<file path="src/rtl/spd_ctrl.sv">
// spd_ctrl: sequencer for the survivor path decoder (spd) of the Viterbi decoder.
// Admits ACS decision beats, clears and fills the survivor chain, and pairs each
// post-fill shift with one decoded output bit. It appends DEPTH zero-decision tail
// shifts per frame, so an N-decision frame yields exactly N output bits.
// Optional feature macro: SPD_CTRL_ERR_EN adds the sticky seq_err protocol flag.
module spd_ctrl #(
   parameter int DEPTH = 15,
   parameter int CW    = $clog2(DEPTH + 1)
) (
   input  logic clk,
   input  logic reset,
   input  logic dec_valid,
   output logic dec_ready,
   input  logic frame_start,
   input  logic frame_last,
   output logic spd_en,
   output logic spd_clr,
   output logic flush_sel,
   input  logic spd_in,
   output logic out_bit,
   output logic out_valid,
   input  logic out_ready,
   output logic out_last,
   output logic busy
`ifdef SPD_CTRL_ERR_EN
   ,
   output logic seq_err
`endif
);

   typedef enum logic [1:0] {
      S_IDLE,
      S_FILL,
      S_RUN,
      S_FLUSH
   } state_t;

   localparam logic [CW-1:0] DEPTH_C  = CW'(DEPTH);
   localparam logic [CW-1:0] DEPTH_M1 = CW'(DEPTH - 1);
   localparam logic [CW-1:0] ONE_C    = CW'(1);

   state_t        state, state_nxt;
   logic [CW-1:0] fill_cnt, fill_nxt;
   logic [CW-1:0] flush_cnt, flush_nxt;
   logic          filled;
   logic          start_req;

   // The chain holds DEPTH decisions once fill_cnt saturates; every shift from
   // then on pushes one decoded bit out of the far end.
   assign filled = (fill_cnt == DEPTH_C);

   // Qualified by reset so the chain is held cleared and never advances while
   // reset is asserted, even if a frame start is presented.
   assign start_req = reset & dec_valid & frame_start;

   assign busy    = (state != S_IDLE);
   assign out_bit = spd_in;

   // Next-state, counter update and handshake/control decode.
   always_comb begin
      // NOTE: every output of this block gets a default first, so no path leaves
      // a signal unassigned and no latch is inferred.
      state_nxt = state;
      fill_nxt  = fill_cnt;
      flush_nxt = flush_cnt;
      dec_ready = 1'b0;
      spd_en    = 1'b0;
      spd_clr   = 1'b0;
      flush_sel = 1'b0;
      out_valid = 1'b0;
      out_last  = 1'b0;

      case (state)
         S_IDLE: begin
            // Beats without frame_start are accepted and dropped.
            dec_ready = 1'b1;
            spd_clr   = ~start_req;
            if (start_req) begin
               spd_en    = 1'b1;
               fill_nxt  = ONE_C;
               flush_nxt = '0;
               state_nxt = frame_last ? S_FLUSH : S_FILL;
            end
         end

         S_FILL: begin
            dec_ready = 1'b1;
            spd_en    = dec_valid;
            if (dec_valid) begin
               fill_nxt = fill_cnt + ONE_C;
               if (frame_last)
                  state_nxt = S_FLUSH;
               else if (fill_cnt == DEPTH_M1)
                  state_nxt = S_RUN;
            end
         end

         S_RUN: begin
            // Input and output handshake as one: a decision enters only when
            // the bit it pushes out is taken, so nothing is duplicated or lost.
            out_valid = dec_valid;
            dec_ready = out_ready;
            spd_en    = dec_valid & out_ready;
            if (dec_valid && out_ready && frame_last)
               state_nxt = S_FLUSH;
         end

         S_FLUSH: begin
            // Short frames still need fill shifts before the chain emits; those
            // free-run, while emitting shifts wait for the consumer.
            flush_sel = 1'b1;
            out_valid = filled;
            spd_en    = filled ? out_ready : 1'b1;
            out_last  = filled && (flush_cnt == DEPTH_M1);
            if (spd_en) begin
               if (flush_cnt == DEPTH_M1) begin
                  state_nxt = S_IDLE;
                  fill_nxt  = '0;
                  flush_nxt = '0;
               end else begin
                  flush_nxt = flush_cnt + ONE_C;
                  if (!filled)
                     fill_nxt = fill_cnt + ONE_C;
               end
            end
         end

         default: state_nxt = S_IDLE;
      endcase
   end

   // State and counter registers.
   always_ff @(posedge clk or negedge reset) begin
      // NOTE: sequential state uses non-blocking assignments so every register
      // samples the pre-edge values regardless of evaluation order.
      if (!reset) begin
         state     <= S_IDLE;
         fill_cnt  <= '0;
         flush_cnt <= '0;
      end else begin
         state     <= state_nxt;
         fill_cnt  <= fill_nxt;
         flush_cnt <= flush_nxt;
      end
   end

`ifdef SPD_CTRL_ERR_EN
   logic err_evt;

   // Protocol violations: frame_start on an accepted beat inside a frame, or
   // frame_last on an accepted beat that does not open a frame.
   assign err_evt = dec_valid & dec_ready &
                    (( frame_start & (state != S_IDLE)) |
                     ( frame_last & ~frame_start & (state == S_IDLE)));

   // Sticky error flag, cleared only by reset.
   always_ff @(posedge clk or negedge reset) begin
      if (!reset)
         seq_err <= 1'b0;
      else if (err_evt)
         seq_err <= 1'b1;
   end
`endif

endmodule

</file>
<file path="config.mk">
export PLATFORM = ihp-sg13g2
export DESIGN_NAME = spd_ctrl
export DESIGN_NICKNAME = d
export VERILOG_FILES = /design/src/rtl/spd_ctrl.sv
export SDC_FILE = /design/constraint.sdc
export NUM_CORES = 1
export LEC_CHECK = 0
export BUFFER_PORTS_ARGS = -buffer_cell sg13g2_buf_2
export CAP_MARGIN = 40
export CORE_AREA = 18 18 81 84
export CTS_CLUSTER_DIAMETER = 50
export CTS_CLUSTER_SIZE = 5
export DETAILED_ROUTE_END_ITERATION = 10
export DIE_AREA = 0 0 99 102
export GPL_ROUTABILITY_DRIVEN = 1
export GPL_TIMING_DRIVEN = 0
export SLEW_MARGIN = 20
export SYNTH_ARGS = -nofsm -noshare
export SYNTH_HDL_FRONTEND = slang
export SYNTH_SLANG_ARGS = --single-unit
</file>
<file path="constraint.sdc">
create_clock -name clk -period 1 [get_ports clk]
set_input_delay 0.25 -clock clk [delete_from_list [all_inputs] [get_ports clk]]
set_output_delay 0.25 -clock clk [all_outputs]
set_load 0.02 [all_outputs]
</file>
# Word-level counts from Yosys, hierarchy flattened
# Cells that the tools add are included.
# word_totals
ff_bits,10
input_bits,7
output_inout_bits,8
elab_cells,60
# op_classes
addsub,2
n_eq_ne,13
muxes,27
bitwise_logic,4
n_reduce_logical,11
# ops
cell,count
4-bit 2-to-1 mux,8
2-bit 2-to-1 mux,8
4-bit equality test (second input constant),3
4-bit one-hot mux with 3 select lines,1
2-bit inequality test (second input constant),5
4-bit by 1-bit adder with 4-bit output (second input constant),2
2-bit one-hot mux with 4 select lines,1
4-bit one-hot mux with 2 select lines,1
3-bit inequality test (second input constant),2
6-bit AND reduction,1
1-bit 2-to-1 mux,5
5-bit AND reduction,1
2-bit equality test (second input constant),2
1-bit one-hot mux with 2 select lines,2
1-bit one-hot mux with 4 select lines,1
2-bit nonzero test,2
1-bit bitwise AND,3
1-bit logical AND,3
3-bit AND reduction,1
3-bit nonzero test,1
2-bit by 1-bit equality test with 1-bit output (second input constant),1
2-bit zero test,1
2-bit OR reduction,1
1-bit NOT,1

# Longest topological paths before layout
# depth
word_depth,5
mapped_depth,6
depth_no_buf,6

# Least setup slack after synthesis
# No wires, ideal clock.
# synth_timing
path_kind,reg2out
startpoint,register fill_cnt[0]
endpoint,output spd_en
arrival_ns,0.760
t_required_ns,0.750
slack_ns,-0.010
path_stages_with_launch,5
path_buffers,0
path_cell_list,dfrbpq_1 and4_1 a21oi_2 nor2_2 o21ai_1
# synth_via
elab_chain_cells,3
# synth_rtl
element,line_no,source
"start, declared",43,"logic [CW-1:0] fill_cnt, fill_nxt;"
"start signal, assigned",142,fill_cnt <= fill_nxt;
4-bit equality test,50,assign filled = (fill_cnt == DEPTH_C);
1-bit 2-to-1 mux,113,spd_en = filled ? out_ready : 1'b1;
1-bit one-hot mux with 4 select lines,73,case (state)
"end, declared",16,"output logic spd_en,"
# No other way between the ends.

# Final worst setup path
# layout_timing
startpoint,register state[0]
endpoint,output spd_en
# layout_via
elab_chain_cells,2
elab_cells_between_ends,5
cone_classes,3 x eq/ne; 1 x mux; 1 x reduce/logical
# layout_rtl
element,line_no,source
"start, declared",42,"state_t state, state_nxt;"
"start signal, assigned",141,state <= state_nxt;
2-bit equality test (tied with other cells),73,
1-bit one-hot mux with 4 select lines (*),73,
# Mark *: on every way between the ends. The rest lies on a longest branch, timed or not.

==> flow_summary.yaml <==
outcome:
  run_status: "finished, violations left"
  violations: "setup timing"
yosys:
  syn_inst: 94
  synthTopCellsByArea: "dfrbpq_1, o21ai_1, a21o_1, a21oi_1, nand3_1"
  synth_fp_nets: 101
  syn_area_um2: 1300
  synth_common_cells: "o21ai_1, dfrbpq_1, inv_1, nor2_1"
  synth_area_per_cell_um2: 13.8
  synth_area_leader_cell: "dfrbpq_1"
  synth-main-ff-cell: "dfrbpq_1"
  synth_cell_types: 29
  synth_top_area_share_pct: 37.7
  yosysMostFrequentCell: "o21ai_1"
  ys_seq_elements: 10
  ys_seq_area_share_pct: 37.7
  ys.warnings.count: 1
worst_setup_path:
  cp_max_fo: 7
  crit_arrival_ns: 0.91
  crit_slowest_cell: "dfrbpq_2"
  cp_slowest_stage_delay_ns: 0.23
  crit_path_start_kind: "flop"
  worstSetupEndpointType: "output port"
  r2r_slack_ns: -0.02
  critPathKind: "reg2out"
  cp_cell_sequence: "buf_8, buf_16, nor2b_2, a21oi_2, o21ai_1, buf_2"
  critical_path_required_ns: 0.75
detailed_routing:
  drt-wirelength-per-cell_um: 23.0
  ant_nets: 0
  drc_errors: 0
  drt-total-wl_um: 3280
  vias: 846
  routed_via_density: 5.92
  first_pass_iters: 4
  drt_iter0_drc: 124
cts:
  cts_tree: "built"
  ctsHtreeMaxLevel: 1
  cts_sinks: 10
  root_buffer: "buf_2"
  cts_hold_buf: 0
  cts_inserted_buffers: 3
  clk_path_buf_depth: 2
  clock_latency_ns: 0.16
  clk_transition_reported_paths_ns: 0.06
power_and_ir_drop:
  powerDensity_nw_per_um2: 1180
  p_leak_nw: 143
  worst_ir_drop_vdd_uv: 5340
  power_mw: 2.24
placed_design:
  dp_hpwl_um: 2070
  place_congestion: 0.474
  dpl_worst_slack_ns: -0.362
  placed_cells: 111
  portBuffers: 13
floorplan:
  rows: 17
  die_height_um: 102
  tap_cells: 0
  initial_core_util_pct: 32.4
  dieArea_um2: 10100
  coreArea_um2: 4010
  die_x_um: 99
  num_io_pins: 15
flow_run:
  drv_cap: 0
timing:
  drv_slew: 0
  drv_fanout: 0
  setup_slack_ns: -0.156
  tns_ns: -0.728
  fin_skew_ns: 0.00847
  slew_headroom_pct: 94.6
  rsz0062_at_grt: "yes"
  max_freq_mhz: 865
  whs_ns: 0.311
  tightest_slew_ns: 0.136
  setup_viol: 10
  fin_crit_sh_pct: 116
  fin_crit_ns: 1.16
  hold_viol: 0
global_routing:
  grtUsageTotal_pct: 4.35
  grt_pass1_vias: 809
  grt_max_degree: 9
  grt_pass1_wl_um: 4970
  grt_antenna_before_repair: 0
  grt_overflow: 0
cells_and_area:
  stdcell_count: 143
  n_antenna_cell: 0
  nets: 152
  layout-drive-gt1-share_pct: 39.9
  syn2layout_area_growth_pct: 46.2
worst_hold_path:
  hp-class: "reg2reg"
## metal layers
layer	share of wire, %	wire length, um	track usage (%)	up-vias
Metal5	0.27	9	0	-
Metal4	5.8	191	0.235	2
Metal3	38	1250	5.80	32
Metal2	56	1830	12.0	378
Metal1	-	-	-	434
## sequential cells by signal, indices dropped and copies added (netlist names)
name and flops:
fill_cnt 4, state 2, flush_cnt 4
## final timing paths
check	start	end	cells past startpoint
setup / recovery	state[0]	spd_en	6
hold / removal	flush_cnt[2]	flush_cnt[2]	1
setup reg to reg	state[1]	fill_cnt[3]	7
hold reg to reg	flush_cnt[2]	flush_cnt[2]	1
max in group asynchronous	reset	fill_cnt[3]	2
min in group asynchronous	reset	flush_cnt[2]	2
## through the flow
step                      util, %  instance area [um^2]
after CTS                    43.8                  1760
final                        47.4                  1900
after global routing         47.4                  1900
after detailed placement     36.1                  1450
after floorplan                 -                  1300
after global placement       35.3                  1420
## critical path, delay by kind of cell (launching register included)
| kind | cells | cell delay [ns] |
|---|---|---|
| DFF | 1 | 0.23 |
| AOI/OAI and AO/OA | 2 | 0.13 |
| buffers and inverters | 3 | 0.28 |
| and+or+nand+nor | 1 | 0.11 |
## what timing repair did
item,4_1_cts,5_1_grt
pin swaps,13,11
setup buffers,20,13
setup endpoints to repair,16,17
resized for setup,27,18
## area by class of cell
| class | count | area (um^2) |
|---|---|---|
| Fill cell | 250 | 2110 |
| Multi-Input combinational cell | 74 | 800 |
| Sequential cell | 10 | 506 |
| Timing Repair Buffer | 46 | 474 |
| Buffer | 3 | 54.4 |
| Inverter | 7 | 38.1 |
| Clock buffer | 3 | 27.2 |
## placed cells by master, fill, tap and decap left out, drive strengths merged, types with 2 or more instances in the layout
cell type / instances
and3: 2
nor3: 2
a21oi: 8
inv: 7
nand2: 6
o21ai: 14
and2: 5
dfrbpq: 10
nor2b: 4
nand2b: 4
buf: 52
nor2: 8
a21o: 5
nand3: 6
nor4: 3
## cells by family (layout without fill, tap and decap cells)
logic type	after synthesis	in the layout	share of synthesized area, %
AND/OR/NAND/NOR	45	45	33.0
AO/OA/AOI/OAI	28	28	21.9
flip-flops	10	10	37.7
buffers and inverters	10	59	6.01
multiplexers	1	1	1.40
## where the power goes
group / switching (mW) / internal, mW
logic: 0.581 / 0.597
registers: 0.107 / 0.817
clock network: 0.0820 / 0.0597
total: 0.770 / 1.47
(Power assumes the default switching activity.)
